==> src/rtl/camera_pkg.sv <==
// ---------------------------------------------------------------------------
// camera_pkg
// Shared definitions for the camera-to-VGA pixel pipeline.
//   pix_mode_e    : pixel mode encodings driven on the pipe's mode input
//   BLACK / WHITE : single-bit fill values replicated across the pixel width
//   BAR_SHIFT     : h_count bit where the test-bar index starts (64-clock bars)
//   hcount_width  : width of the horizontal counter for a given H_TOTAL
// ---------------------------------------------------------------------------
package camera_pkg;

  typedef enum logic [1:0] {
    MODE_THRESH = 2'd0,
    MODE_INV    = 2'd1,
    MODE_GRAY   = 2'd2,
    MODE_BARS   = 2'd3
  } pix_mode_e;

  localparam logic BLACK = 1'b0;
  localparam logic WHITE = 1'b1;

  localparam int BAR_SHIFT = 6;

  // The horizontal counter is never narrower than 10 bits so the test-bar
  // slice stays in range even for small H_TOTAL values.
  function automatic int hcount_width(input int h_total);
    int w;
    w = $clog2(h_total + 1);
    return (w < 10) ? 10 : w;
  endfunction

endpackage

==> src/rtl/pixel_mapper.sv <==
// ---------------------------------------------------------------------------
// pixel_mapper
// Purely combinational mapping of a luma byte to an output pixel.
//   y_i         : luma byte of the current pair
//   mode_i      : pixel mode (threshold / inverted threshold / gray / bars)
//   threshold_i : luma comparison level for the threshold modes
//   h_count_i   : current horizontal counter, used only by the test bars
//   pixel_o     : OUT_W-bit pixel value
// ---------------------------------------------------------------------------
module pixel_mapper
  import camera_pkg::*;
#(
  parameter int DATA_W = 8,
  parameter int OUT_W  = 3,
  parameter int HC_W   = 10
) (
  input  logic [DATA_W-1:0] y_i,
  input  logic [1:0]        mode_i,
  input  logic [DATA_W-1:0] threshold_i,
  input  logic [HC_W-1:0]   h_count_i,
  output logic [OUT_W-1:0]  pixel_o
);

  logic y_bright;
  logic unused_hc;

  assign y_bright = (y_i >= threshold_i);

  // Only the bar slice of the counter matters here; fold the rest away.
  assign unused_hc = ^h_count_i;

  always_comb begin
    pixel_o = {OUT_W{BLACK}};
    case (mode_i)
      MODE_THRESH: pixel_o = y_bright ? {OUT_W{WHITE}} : {OUT_W{BLACK}};
      MODE_INV:    pixel_o = y_bright ? {OUT_W{BLACK}} : {OUT_W{WHITE}};
      MODE_GRAY:   pixel_o = y_i[DATA_W-1 -: OUT_W];
      MODE_BARS:   pixel_o = h_count_i[BAR_SHIFT +: OUT_W];
      default:     pixel_o = {OUT_W{BLACK}};
    endcase
  end

endmodule

==> src/rtl/camera_pixel_pipe.sv <==
// ---------------------------------------------------------------------------
// camera_pixel_pipe
// Converts a camera YUV byte stream into a registered VGA pixel with
// horizontal/vertical sync, a line counter and an end-of-frame pulse.
//   pclk       : sole clock, rising edge
//   reset      : asynchronous, active-high
//   data_in    : camera byte stream (alternating chroma / luma)
//   h_ref      : camera line-valid
//   v_sync     : camera frame sync, active-high
//   mode       : pixel mode (see camera_pkg::pix_mode_e)
//   threshold  : luma level for the threshold modes
//   hs, vs     : registered active-low syncs
//   data_out   : registered pixel, updated only on luma bytes
//   pix_valid  : one-cycle strobe accompanying each data_out update
//   line_count : h_ref lines finished in the current frame (saturating)
//   frame_done : one-cycle pulse after a v_sync rising edge
// ---------------------------------------------------------------------------
module camera_pixel_pipe
  import camera_pkg::*;
#(
  parameter int DATA_W  = 8,
  parameter int OUT_W   = 3,
  parameter int H_TOTAL = 784,
  parameter int H_SYNC  = 80,
  parameter int Y_FIRST = 0,
  parameter int LINE_W  = 10
) (
  input  logic              pclk,
  input  logic              reset,
  input  logic [DATA_W-1:0] data_in,
  input  logic              h_ref,
  input  logic              v_sync,
  input  logic [1:0]        mode,
  input  logic [DATA_W-1:0] threshold,
  output logic              hs,
  output logic              vs,
  output logic [OUT_W-1:0]  data_out,
  output logic              pix_valid,
  output logic [LINE_W-1:0] line_count,
  output logic              frame_done
);

  localparam int              HC_W    = hcount_width(H_TOTAL);
  localparam logic [HC_W-1:0] H_LAST  = HC_W'(H_TOTAL);
  localparam logic [HC_W-1:0] H_SYNCW = HC_W'(H_SYNC);
  // Byte phase on which the luma byte of a pair arrives.
  localparam logic            Y_PHASE = (Y_FIRST != 0) ? 1'b0 : 1'b1;

  // State
  logic [HC_W-1:0]   h_count_q,    h_count_d;
  logic              hs_q,         hs_d;
  logic              vs_q,         vs_d;
  logic [OUT_W-1:0]  data_out_q,   data_out_d;
  logic              pix_valid_q,  pix_valid_d;
  logic [LINE_W-1:0] line_count_q, line_count_d;
  logic              frame_done_q, frame_done_d;
  logic              phase_q,      phase_d;
  logic              h_ref_q;
  logic              v_sync_q;

  // Decode
  logic             vs_rise;
  logic             href_fall;
  logic             y_byte;
  logic [OUT_W-1:0] mapped_pix;

  assign vs_rise   = v_sync & ~v_sync_q;
  assign href_fall = h_ref_q & ~h_ref;

  // Frame sync suppresses pixel output even if the camera keeps h_ref up.
  assign y_byte = h_ref & (phase_q == Y_PHASE) & ~v_sync;

  pixel_mapper #(
    .DATA_W (DATA_W),
    .OUT_W  (OUT_W),
    .HC_W   (HC_W)
  ) u_mapper (
    .y_i         (data_in),
    .mode_i      (mode),
    .threshold_i (threshold),
    .h_count_i   (h_count_q),
    .pixel_o     (mapped_pix)
  );

  // Horizontal timing
  always_comb begin
    h_count_d = h_count_q;
    if (v_sync) begin
      h_count_d = '0;
    end else if (h_count_q == H_LAST) begin
      h_count_d = '0;
    end else begin
      h_count_d = h_count_q + HC_W'(1);
    end
  end

  always_comb begin
    hs_d = (h_count_q >= H_SYNCW);
    vs_d = ~v_sync;
  end

  // Byte phase / pixel update
  always_comb begin
    // Any idle pclk realigns the pair so each line starts on phase 0.
    phase_d     = h_ref ? ~phase_q : 1'b0;
    pix_valid_d = y_byte;
    data_out_d  = y_byte ? mapped_pix : data_out_q;
  end

  // Line / frame bookkeeping
  always_comb begin
    line_count_d = line_count_q;
    // Frame start takes priority over a line end in the same cycle.
    if (vs_rise) begin
      line_count_d = '0;
    end else if (href_fall && (line_count_q != {LINE_W{1'b1}})) begin
      line_count_d = line_count_q + LINE_W'(1);
    end
    frame_done_d = vs_rise;
  end

  always_ff @(posedge pclk or posedge reset) begin
    if (reset) begin
      h_count_q    <= '0;
      hs_q         <= 1'b0;
      vs_q         <= 1'b1;
      data_out_q   <= '0;
      pix_valid_q  <= 1'b0;
      line_count_q <= '0;
      frame_done_q <= 1'b0;
      phase_q      <= 1'b0;
      h_ref_q      <= 1'b0;
      v_sync_q     <= 1'b0;
    end else begin
      h_count_q    <= h_count_d;
      hs_q         <= hs_d;
      vs_q         <= vs_d;
      data_out_q   <= data_out_d;
      pix_valid_q  <= pix_valid_d;
      line_count_q <= line_count_d;
      frame_done_q <= frame_done_d;
      phase_q      <= phase_d;
      h_ref_q      <= h_ref;
      v_sync_q     <= v_sync;
    end
  end

  assign hs         = hs_q;
  assign vs         = vs_q;
  assign data_out   = data_out_q;
  assign pix_valid  = pix_valid_q;
  assign line_count = line_count_q;
  assign frame_done = frame_done_q;

endmodule
==> config.mk <==
export PLATFORM = ihp-sg13g2
export DESIGN_NAME = camera_pixel_pipe
export DESIGN_NICKNAME = d
export VERILOG_FILES = /design/src/rtl/camera_pkg.sv /design/src/rtl/pixel_mapper.sv /design/src/rtl/camera_pixel_pipe.sv
export SDC_FILE = /design/constraint.sdc
export NUM_CORES = 1
export LEC_CHECK = 0
export ABC_AREA = 1
export BUFFER_PORTS_ARGS = -buffer_cell sg13g2_buf_4
export CAP_MARGIN = 20
export CORE_MARGIN = 25
export CORE_UTILIZATION = 35
export CTS_CLUSTER_SIZE = 8
export DETAILED_ROUTE_END_ITERATION = 12
export PLACE_DENSITY = 0.63
export SETUP_SLACK_MARGIN = 0.5
export SYNTH_ARGS = -nofsm -noshare
export SYNTH_HDL_FRONTEND = slang
export SYNTH_HIERARCHICAL = 1
export SYNTH_SLANG_ARGS = --single-unit
export TNS_END_PERCENT = 50
==> constraint.sdc <==
create_clock -name pclk -period 1.2 [get_ports pclk]
set_input_delay 0.06 -clock pclk [delete_from_list [all_inputs] [get_ports pclk]]
set_output_delay 0.06 -clock pclk [all_outputs]
set_load 0.01 [all_outputs]
==> results of run 1 <==
==> stage by stage <==
step / utilization / instance area (um2)
after global placement: 0.448 / 3480
final: 0.503 / 3900
after global routing: 0.503 / 3900
after detailed placement: 0.448 / 3480
after floorplan: - / 2850
after CTS: 0.488 / 3790
==> power groups by stage <==
stage          logic (mW)  registers, mW  clock network [mW]
2_1_floorplan      0.0966           1.47                   0
3_3_place_gp        0.239           1.47                   0
3_5_place_dp        0.241           1.47                   0
4_1_cts             0.257           1.45               0.576
5_1_grt             0.287           1.46               0.617
6_report            0.259           1.45               0.567
==> flip-flops by register name (all words and copies together) (netlist names) <==
name        count
vs              1
h_ref_q         1
phase_q         1
v_sync_q        1
pix_valid       1
frame_done      1
line_count     10
hs              1
data_out        3
h_count_q      10
==> how the worst min path moves through the flow <==
stage	end	slack, ps
6_report	phase_q$_DFF_PP0_	8
5_1_grt	phase_q$_DFF_PP0_	8
4_1_cts	phase_q$_DFF_PP0_	4
3_5_place_dp	h_ref_q$_DFF_PP0_	160
3_3_place_gp	h_ref_q$_DFF_PP0_	160
2_1_floorplan	h_ref_q$_DFF_PP0_	90
==> metal layers <==
| metal | routed length (um) | GRT usage |
|---|---|---|
| Metal4 | 98 | 0 |
| Metal5 | 3 | 0 |
| Metal3 | 2190 | 0.0577 |
| Metal2 | 3700 | 0.118 |
==> final cells by class <==
class / count / area share
clock buffers: 14 / 0.0428
repair buffers: 76 / 0.216
multi-input cells: 128 / 0.307
inverters: 33 / 0.0516
clock inverters: 2 / 0.00279
flip-flops and latches: 30 / 0.380
==> cells in the mapped netlist (2+ instances only) <==
master / number / share of area
xor2_1: 2 / 0.010
o21ai_1: 3 / 0.0096
nand2_2: 7 / 0.027
a22oi_1: 8 / 0.031
and2_1: 2 / 0.0064
nand4_1: 6 / 0.023
dfrbpq_1: 30 / 0.52
nor3_2: 2 / 0.011
mux2_1: 3 / 0.019
inv_1: 30 / 0.057
nor2_1: 25 / 0.064
nand3_1: 20 / 0.064
nor2b_1: 4 / 0.013
nor3_1: 10 / 0.032
a21oi_1: 4 / 0.013
nand2_1: 29 / 0.074
inv_4: 2 / 0.0077
==> cell families (layout without fill, tap and decap cells) <==
kind of cell	count (synthesis)	count (layout)	share of synthesized area
xor+xnor	3	3	0.0153
mux	3	3	0.0191
buf+inv	35	125	0.0753
compound gates	15	15	0.0528
simple gates	107	107	0.321
flops	30	30	0.517
==> critical path: stages (launching register included) <==
cell and delay [ps]:
dfrbpq_2 200, nand3_1 120, nor3_2 120, nand4_1 100
buf_2 120, nand2_2 90, nand2_2 70, nand2_1 40
nand2_1 40
==> timing repair <==
item | CTS | global route
hold endpoints to repair | 1 | 0
hold buffers | 1 | 0
setup endpoints to repair | 20 | 26
setup buffers | 15 | 9
resized for setup | 5 | 14
pin swaps | 6 | 8
==> summary.txt, run 1 <==
Total power: 2.28 mW
Worst Setup End Kind: flip-flop
1st-pass router iterations: 4
CTS sink cnt: 30
Min-delay src: h_ref
Yosys synthesis warning count: 4
Dpl hpwl: 4.41 mm
Die ar.: 19600 um2
DRT iter0 DRCs: 79
Critical Path Fanout Max: 8
Starting density of the core: 0.367
Headroom to the max-slew limit: 0.905
Worst hold stages: 3
Post-route ant nets: 0
Gr ovfl total: 0
Vias in the first global route: 1462
FF+latch area: 1480 um2
Hold WC Path Type: primary input to flip-flop
Clk buf depth: 2
CP Launch Type: flip-flop
CTS buffer count: 9
Pre-CTS WS: 105 ps
Nets: 300
Synthesized cell area: 2840 um2
Antenna cell count: 0
Sequential share of power: 0.638
Logic pwr share: 0.114
Reg2reg setup slack: 170 ps
Root Buffer: buf_4
Avg Cell Area, Syn: 14.7 um2
Status: finished clean
Layout area overhead: 37.2%
CTS tree: done
Min Hold Slack: 8.30 ps
Post-route insts no fill: 283
Number of well taps: 0
Distinct cell type count after synthesis: 23
H-tree Lvls: 3
Final hold violations: 0
Largest net degree at the start of global routing: 9
CP required: 1310 ps
Psw: 0.384 mW
Core ar.: 7760 um2
Tot GR Track Use: 0.0421
Max-fanout violation count: 0
Max-Cap Viols: 0
First-pass GRT wire length: 9.16 mm
Setup TNS Final: 0 ps
Multi-input gate area: 1200 um2
R2r endpoint: line_count[8]$_DFFE_PP0P_
PwrDens: 583 nW/um2
Port Buffers: 38
Final GP Congestion: 0.491
Initial antenna violation count: 0
FILL cells: 460
Placed Cells: 242
Post-Syn Nets: 215
Worst setup path endpoint: line_count[8]$_DFFE_PP0P_
Gate Count Post-Synth: 193
VDD IR-drop max: 2.29 mV
Clock Latency Late Sink: 220 ps
Crit path kind: flip-flop to flip-flop
Final slew viol count: 0
Max Clk Rate: 0.973 GHz
WL final: 5.99 mm
Height of the die: 140 um
Die width: 140 um
Count of boundary I/O pins: 39
Clock transition at path regs: 40 ps
Crit share post-route: 0.857
Internal power: 1.89 mW
Sequential share of the synthesized area: 0.517
WL/cell: 21.2 um
FP Rows: 23
Vias post-DR: 1509
DR DRC count: 0
Commonest non-fill, non-tap cell in the layout: buf_4
Worst Setup SP: line_count[3]$_DFFE_PP0P_
Fin Clk Skew: 4.48 ps
Primary FF master, synth: dfrbpq_1
Ratio of cells with drive above 1 in the final layout: 0.293
Leak: 264 nW
Slack of the critical path: 172 ps
Setup Viol. Count Final: 0
Yosys reg bits: 30
Sw Share: 0.169
R2r startpoint: line_count[3]$_DFFE_PP0P_
Most frequent cells in the layout: buf_4, buf_1, inv_1
Worst Max-Slew Pin Slew: 238 ps
CP arrival: 1140 ps
Number of vias per cell: 5.33
RSZ-0062 raised after global routing: yes
Worst r2r path cells: 8
Clock share of power: 0.249
Crit path time final: 1030 ps
No activity file was read; power rests on OpenSTA's default activity.
==> run 2, diff against run 1 <==
- ABC_AREA: 1 -> unset
- CTS_CLUSTER_DIAMETER: unset -> 60
==> summary.txt, run 2 <==
Final hold violations: 0 (unchanged)
PwrDens: 592 nW/um2 (was 583 nW/um2)
Gate Count Post-Synth: 163 (was 193)
FILL cells: 450 (was 460)
Layout area overhead: 37.0% (was 37.2%)
Max Clk Rate: 1.10 GHz (was 0.973 GHz)
VDD IR-drop max: 3.52 mV (was 2.29 mV)
Max-fanout violation count: 0 (unchanged)
First-pass GRT wire length: 8.51 mm (was 9.16 mm)
CP arrival: 1010 ps (was 1140 ps)
Yosys reg bits: 30 (unchanged)
Core ar.: 7680 um2 (was 7760 um2)
Post-Syn Nets: 185 (was 215)
Die ar.: 19300 um2 (was 19600 um2)
Post-route ant nets: 0 (unchanged)
Final GP Congestion: 0.483 (was 0.491)
Sequential share of power: 0.641 (was 0.638)
RSZ-0062 raised after global routing: yes (unchanged)
CP Launch Type: flip-flop (unchanged)
Crit path time final: 910 ps (was 1030 ps)
Clock transition at path regs: 40 ps (about the same)
Slowest stage delay, CP: 190 ps (was 200 ps)
FF+latch area: 1490 um2 (was 1480 um2)
Crit share post-route: 0.758 (was 0.857)
CTS sink cnt: 30 (unchanged)
CTS tree: done (unchanged)
Dpl hpwl: 4.01 mm (was 4.41 mm)
Multi-input gate area: 1300 um2 (was 1200 um2)
Worst Max-Slew Pin Slew: 215 ps (was 238 ps)
Vias post-DR: 1301 (was 1509)
Distinct cell type count after synthesis: 27 (was 23)
Clock share of power: 0.248 (was 0.249)
Sequential share of the synthesized area: 0.529 (was 0.517)
Yosys synthesis warning count: 4 (unchanged)
Clk buf depth: 2 (unchanged)
Sw Share: 0.162 (was 0.169)
Synthesized cell area: 2780 um2 (was 2840 um2)
1st-pass router iterations: 4 (unchanged)
Tot GR Track Use: 0.0392 (was 0.0421)
CP max stage cell: dfrbpq_2 (unchanged)
CTS buffer count: 9 (unchanged)
Critical path, cell by cell: nand4_1 -> nor4_2 -> buf_2 -> nand2_2 -> mux2_1 (was nand3_1 -> nor3_2 -> nand4_1 -> buf_2 -> nand2_2 -> nand2_2 -> nand2_1 -> nand2_1)
Headroom to the max-slew limit: 0.914 (was 0.905)
Antenna cell count: 0 (unchanged)
Setup Viol. Count Final: 0 (unchanged)
Final instance area: 3800 um2 (was 3900 um2)
Final slew viol count: 0 (unchanged)
Largest delay share family, worst path: simple AND/OR/NAND/NOR gates (unchanged)
Port Buffers: 38 (unchanged)
Primary FF master, synth: dfrbpq_1 (unchanged)
Synth top area cells: dfrbpq_1, mux2_1, nor2_1, xor2_1, nor2b_1 (was dfrbpq_1, nand2_1, nand3_1, nor2_1, inv_1)
Area after DPL: 3410 um2 (was 3480 um2)
Root Buffer: buf_4 (unchanged)
Ratio of cells with drive above 1 in the final layout: 0.350 (was 0.293)
Hold WC Path Type: primary input to flip-flop (unchanged)
Psw: 0.365 mW (was 0.384 mW)
Status: finished clean (unchanged)
Leak: 265 nW (was 264 nW)
Internal power: 1.89 mW (about the same)
H-tree Lvls: 3 (unchanged)
FP Rows: 23 (unchanged)
Fin Clk Skew: 6.11 ps (was 4.48 ps)
Count of boundary I/O pins: 39 (unchanged)
Top-count cell post-synth: dfrbpq_1
Critical Path Fanout Max: 5 (was 8)
Die width: 139 um (was 140 um)
Starting density of the core: 0.362 (was 0.367)
Gr ovfl total: 0 (unchanged)
Number of vias per cell: 5.42 (was 5.33)
Max-Cap Viols: 0 (unchanged)
Avg Cell Area, Syn: 17.0 um2 (was 14.7 um2)
Yosys top cell area share: 0.529 (was 0.517)
Setup TNS Final: 0 ps (unchanged)
Initial antenna violation count: 0 (unchanged)
DRT iter0 DRCs: 49 (was 79)
WL final: 5.29 mm (was 5.99 mm)
Worst Path Buf+Inv: 1 (unchanged)
Most frequent cells after synthesis: dfrbpq_1, nor2_1, nand2_1, nor2b_1 (was dfrbpq_1, inv_1, nand2_1, nor2_1, nand3_1)
Largest net degree at the start of global routing: 9 (unchanged)
Worst Setup End Kind: flip-flop (unchanged)
Most frequent cells in the layout: buf_4, buf_1, dfrbpq_1 (was buf_4, buf_1, inv_1)
Clock Latency Late Sink: 220 ps (about the same)
Logic pwr share: 0.112 (was 0.114)
CP required: 1300 ps (was 1310 ps)
Top cell type by total area after synthesis: dfrbpq_1 (unchanged)
WL/cell: 22.1 um (was 21.2 um)
Commonest non-fill, non-tap cell in the layout: buf_4 (unchanged)
Number of well taps: 0 (unchanged)
Nets: 258 (was 300)
Vias in the first global route: 1340 (was 1462)
Crit path kind: flip-flop to flip-flop (unchanged)
DR DRC count: 0 (unchanged)
Height of the die: 139 um (was 140 um)
## run 2: power by group through the flow
stage | clock network, mW | logic (mW) | registers, mW
detailed placement | 0 | 0.220 | 1.47
CTS | 0.570 | 0.244 | 1.44
floorplan | 0 | 0.0898 | 1.47
global placement | 0 | 0.220 | 1.47
finish | 0.557 | 0.251 | 1.44
global route | 0.625 | 0.277 | 1.45
## run 2: path summary, 6_finish.rpt
kind	startpoint	slack [ps]	endpoint	depth (start not counted)
worst max-delay path	line_count[3]$_DFFE_PP0P_	290	line_count[7]$_DFFE_PP0P_	5
worst min-delay path	v_sync	50	frame_done$_DFF_PP0_	2
worst max register to register	line_count[3]$_DFFE_PP0P_	290	line_count[7]$_DFFE_PP0P_	5
worst min register to register	phase_q$_DFF_PP0_	250	phase_q$_DFF_PP0_	1
max in group asynchronous	reset	890	vs$_DFF_PP1_	3
min in group asynchronous	reset	210	h_count_q[8]$_DFF_PP0_	3
## run 2: routing by layer
layer / up-vias / GRT usage / wire length [um]
Metal4: 0 / 0 / 7
Metal5: - / 0 / 0
Metal3: 2 / 0.0574 / 2060
Metal2: 556 / 0.105 / 3220
Metal1: 743 / - / -
## run 2: cells by family (layout without fill, tap and decap cells)
family                 count (synthesis)  after routing  share of synthesized area
flip-flops                            30             30                      0.529
AND/OR/NAND/NOR                       83             83                      0.269
buffers and inverters                 13             90                     0.0294
multiplexers                           7              7                     0.0457
AO/OA/AOI/OAI                         20             20                     0.0745
XOR/XNOR                              10             10                     0.0523
## run 2: metrics by stage
| stage | cells | power [mW] | hold slack (ps) | setup slack (ps) | util |
|---|---|---|---|---|---|
| floorplan | 163 | 1.56 | 92.2 | 247 | - |
| global placement | 208 | 1.69 | 166 | 199 | 0.444 |
| detailed placement | 208 | 1.69 | 168 | 184 | 0.444 |
| CTS | 237 | 2.26 | 3.36 | 301 | 0.487 |
| global route | 240 | 2.35 | 35.4 | 226 | 0.496 |
| finish | 240 | 2.25 | 54.1 | 290 | 0.496 |
## run 2: area by class of cell
class,count,share of cell area
clock buffers,13,0.0420
clock inverters,2,0.00286
inverters,10,0.0157
multi-input cells,120,0.341
flip-flops and latches,30,0.392
repair buffers,65,0.206
## run 2: timing repair
| item | 4_1_cts | 5_1_grt |
|---|---|---|
| pin swaps | 7 | 9 |
| hold buffers | 1 | 1 |
| resized for setup | 10 | 8 |
| endpoints found under the setup margin | 20 | 26 |
| setup buffers | 13 | 2 |
| endpoints found under the hold margin | 1 | 1 |
==> run 3, diff against run 2 <==
- clock period: 1.2 -> 0.9 ns (I/O delays scaled with it)
==> summary.txt, run 3 (synthesis gave the netlist of run 2 again) <==
Slack of the critical path: -26.9 ps (was 290 ps)
DRT iter0 DRCs: 92 (was 49)
Port Buffers: 38 (unchanged)
Reg2reg setup slack: -30 ps (was 290 ps)
Initial antenna violation count: 0 (unchanged)
Routed wl Metal3: 2.22 mm (was 2.06 mm)
Setup Viol. Count Final: 2 (was 0)
CP required: 1000 ps (was 1300 ps)
Die width: 139 um (unchanged)
Number of vias per cell: 5.34 (was 5.42)
Nets: 276 (was 258)
Largest net degree at the start of global routing: 9 (unchanged)
Gr ovfl total: 0 (unchanged)
Routed length on Metal2: 3.52 mm (was 3.22 mm)
Critical path, cell by cell: nand4_1 -> nor4_2 -> buf_2 -> nand2_2 -> mux2_1 (unchanged)
CP max stage cell: dfrbpq_2 (unchanged)
Headroom to the max-slew limit: 0.911 (was 0.914)
Worst setup path endpoint: line_count[7]$_DFFE_PP0P_ (unchanged)
Dpl hpwl: 4.34 mm (was 4.01 mm)
R2r startpoint: line_count[3]$_DFFE_PP0P_ (unchanged)
Leak: 248 nW (was 265 nW)
Worst Setup End Kind: flip-flop (unchanged)
Tot GR Track Use: 0.0432 (was 0.0392)
Failing checks: setup timing
Max-Cap Viols: 0 (unchanged)
Max Clk Rate: 1.08 GHz (was 1.10 GHz)
Top Metal Used: Metal4 (unchanged)
Antenna cell count: 0 (unchanged)
Crit path time final: 927 ps (was 910 ps)
CP arrival: 1030 ps (was 1010 ps)
Fin Clk Skew: 6.55 ps (was 6.11 ps)
VDD IR-drop max: 5.95 mV (was 3.52 mV)
First-pass GRT wire length: 9.39 mm (was 8.51 mm)
Crit path kind: flip-flop to flip-flop (unchanged)
Critical Path Fanout Max: 5 (unchanged)
Ratio of cells with drive above 1 in the final layout: 0.421 (was 0.350)
Root Buffer: buf_4 (unchanged)
R2r endpoint: line_count[7]$_DFFE_PP0P_ (unchanged)
Height of the die: 139 um (unchanged)
Post-route ant nets: 0 (unchanged)
CTS sink cnt: 30 (unchanged)
Count of boundary I/O pins: 39 (unchanged)
Max-fanout violation count: 0 (unchanged)
Commonest non-fill, non-tap cell in the layout: buf_4 (unchanged)
Hold WC Path Type: primary input to async pin (was primary input to flip-flop)
Worst Max-Slew Pin Slew: 222 ps (was 215 ps)
Final GP Congestion: 0.483 (about the same)
WL Metal4: 36 um (was 7 um)
Number of well taps: 0 (unchanged)
1st-pass router iterations: 4 (unchanged)
WL final: 5.78 mm (was 5.29 mm)
Slowest stage delay, CP: 190 ps (about the same)
CTS tree: done (unchanged)
Area after DPL: 3590 um2 (was 3410 um2)
Core ar.: 7680 um2 (unchanged)
Min Hold Slack: 32.9 ps (was 54.1 ps)
Final slew viol count: 0 (unchanged)
Layout area overhead: 54.7% (was 37.0%)
Starting density of the core: 0.362 (unchanged)
Total power: 3.14 mW (was 2.25 mW)
PwrDens: 732 nW/um2 (was 592 nW/um2)
Clk buf depth: 2 (unchanged)
Die ar.: 19300 um2 (unchanged)
H-tree Lvls: 3 (unchanged)
CP Launch Type: flip-flop (unchanged)
FP Rows: 23 (unchanged)
CTS buffer count: 9 (unchanged)
Crit share post-route: 1.03 (was 0.758)
Worst r2r path cells: 5 (unchanged)
Clock Latency Late Sink: 220 ps (about the same)
WL/cell: 22.3 um (was 22.1 um)
DR DRC count: 0 (unchanged)
Vias post-DR: 1384 (was 1301)
Largest delay share family, worst path: simple AND/OR/NAND/NOR gates (unchanged)
Stages on the worst setup path: 5 (unchanged)
Final instance area: 4300 um2 (was 3800 um2)
Status: complete, but fails checks (was finished clean)
Final hold violations: 0 (unchanged)
RSZ-0062 raised after global routing: yes (unchanged)
Vias in the first global route: 1512 (was 1340)
Clock transition at path regs: 40 ps (about the same)
Worst Setup SP: line_count[3]$_DFFE_PP0P_ (unchanged)
Most frequent cells in the layout: buf_4, buf_1, buf_8 (was buf_4, buf_1, dfrbpq_1)
Worst Path Buf+Inv: 1 (unchanged)
-- run 3: cell count changes in the layout (fill, tap and decap cells not counted), moves of 2 or more --
cell,previous run,this run
buf_1,24,29
buf_16,0,2
buf_2,5,10
buf_4,46,33
buf_8,1,21
dfrbpq_1,17,11
dfrbpq_2,13,19
-- run 3: layer usage --
layer	up-vias	global-route usage
Metal1	769	-
Metal5	-	0
Metal3	6	0.0601
Metal2	609	0.119
Metal4	0	0
-- run 3: timing repair --
item,CTS,global route
setup buffers,8,2
gates resized for setup,56,11
pin swaps,22,9
endpoints found under the setup margin,43,44
hold buffers,2,0
hold endpoints to repair,3,0
-- run 3: through the flow --
| stage | util | setup WS (ps) | instances | TNS [ps] |
|---|---|---|---|---|
| after global placement | 0.467 | -70.2 | 231 | -242 |
| after floorplan | - | -53.4 | 163 | -106 |
| after global routing | 0.560 | -75.9 | 259 | -449 |
| final | 0.560 | -26.9 | 259 | -27.7 |
| after detailed placement | 0.467 | -116 | 231 | -476 |
| after CTS | 0.546 | -27.9 | 257 | -27.9 |
-- run 3: layout make-up --
class                           count  area [um2]
Clock buffer                       14         167
Inverter                           10        65.3
Multi-Input combinational cell    120        1320
Timing Repair Buffer               83        1230
Sequential cell                    30        1500
Clock inverter                      2        10.9
Fill cell                         424        3380
-- run 3: worst min path at each step --
stage,startpoint,to,depth (start not counted)
after CTS,reset,vs$_DFF_PP1_,2
after global placement,h_ref,h_ref_q$_DFF_PP0_,1
after detailed placement,h_ref,h_ref_q$_DFF_PP0_,1
after floorplan,h_ref,h_ref_q$_DFF_PP0_,0
after global routing,reset,vs$_DFF_PP1_,2
final,reset,vs$_DFF_PP1_,2
-- run 3: report_power, final --
| part | total (mW) | internal (mW) | switching [mW] |
|---|---|---|---|
| clock network | 0.775 | 0.434 | 0.341 |
| logic | 0.427 | 0.276 | 0.150 |
| registers | 1.94 | 1.91 | 0.0327 |
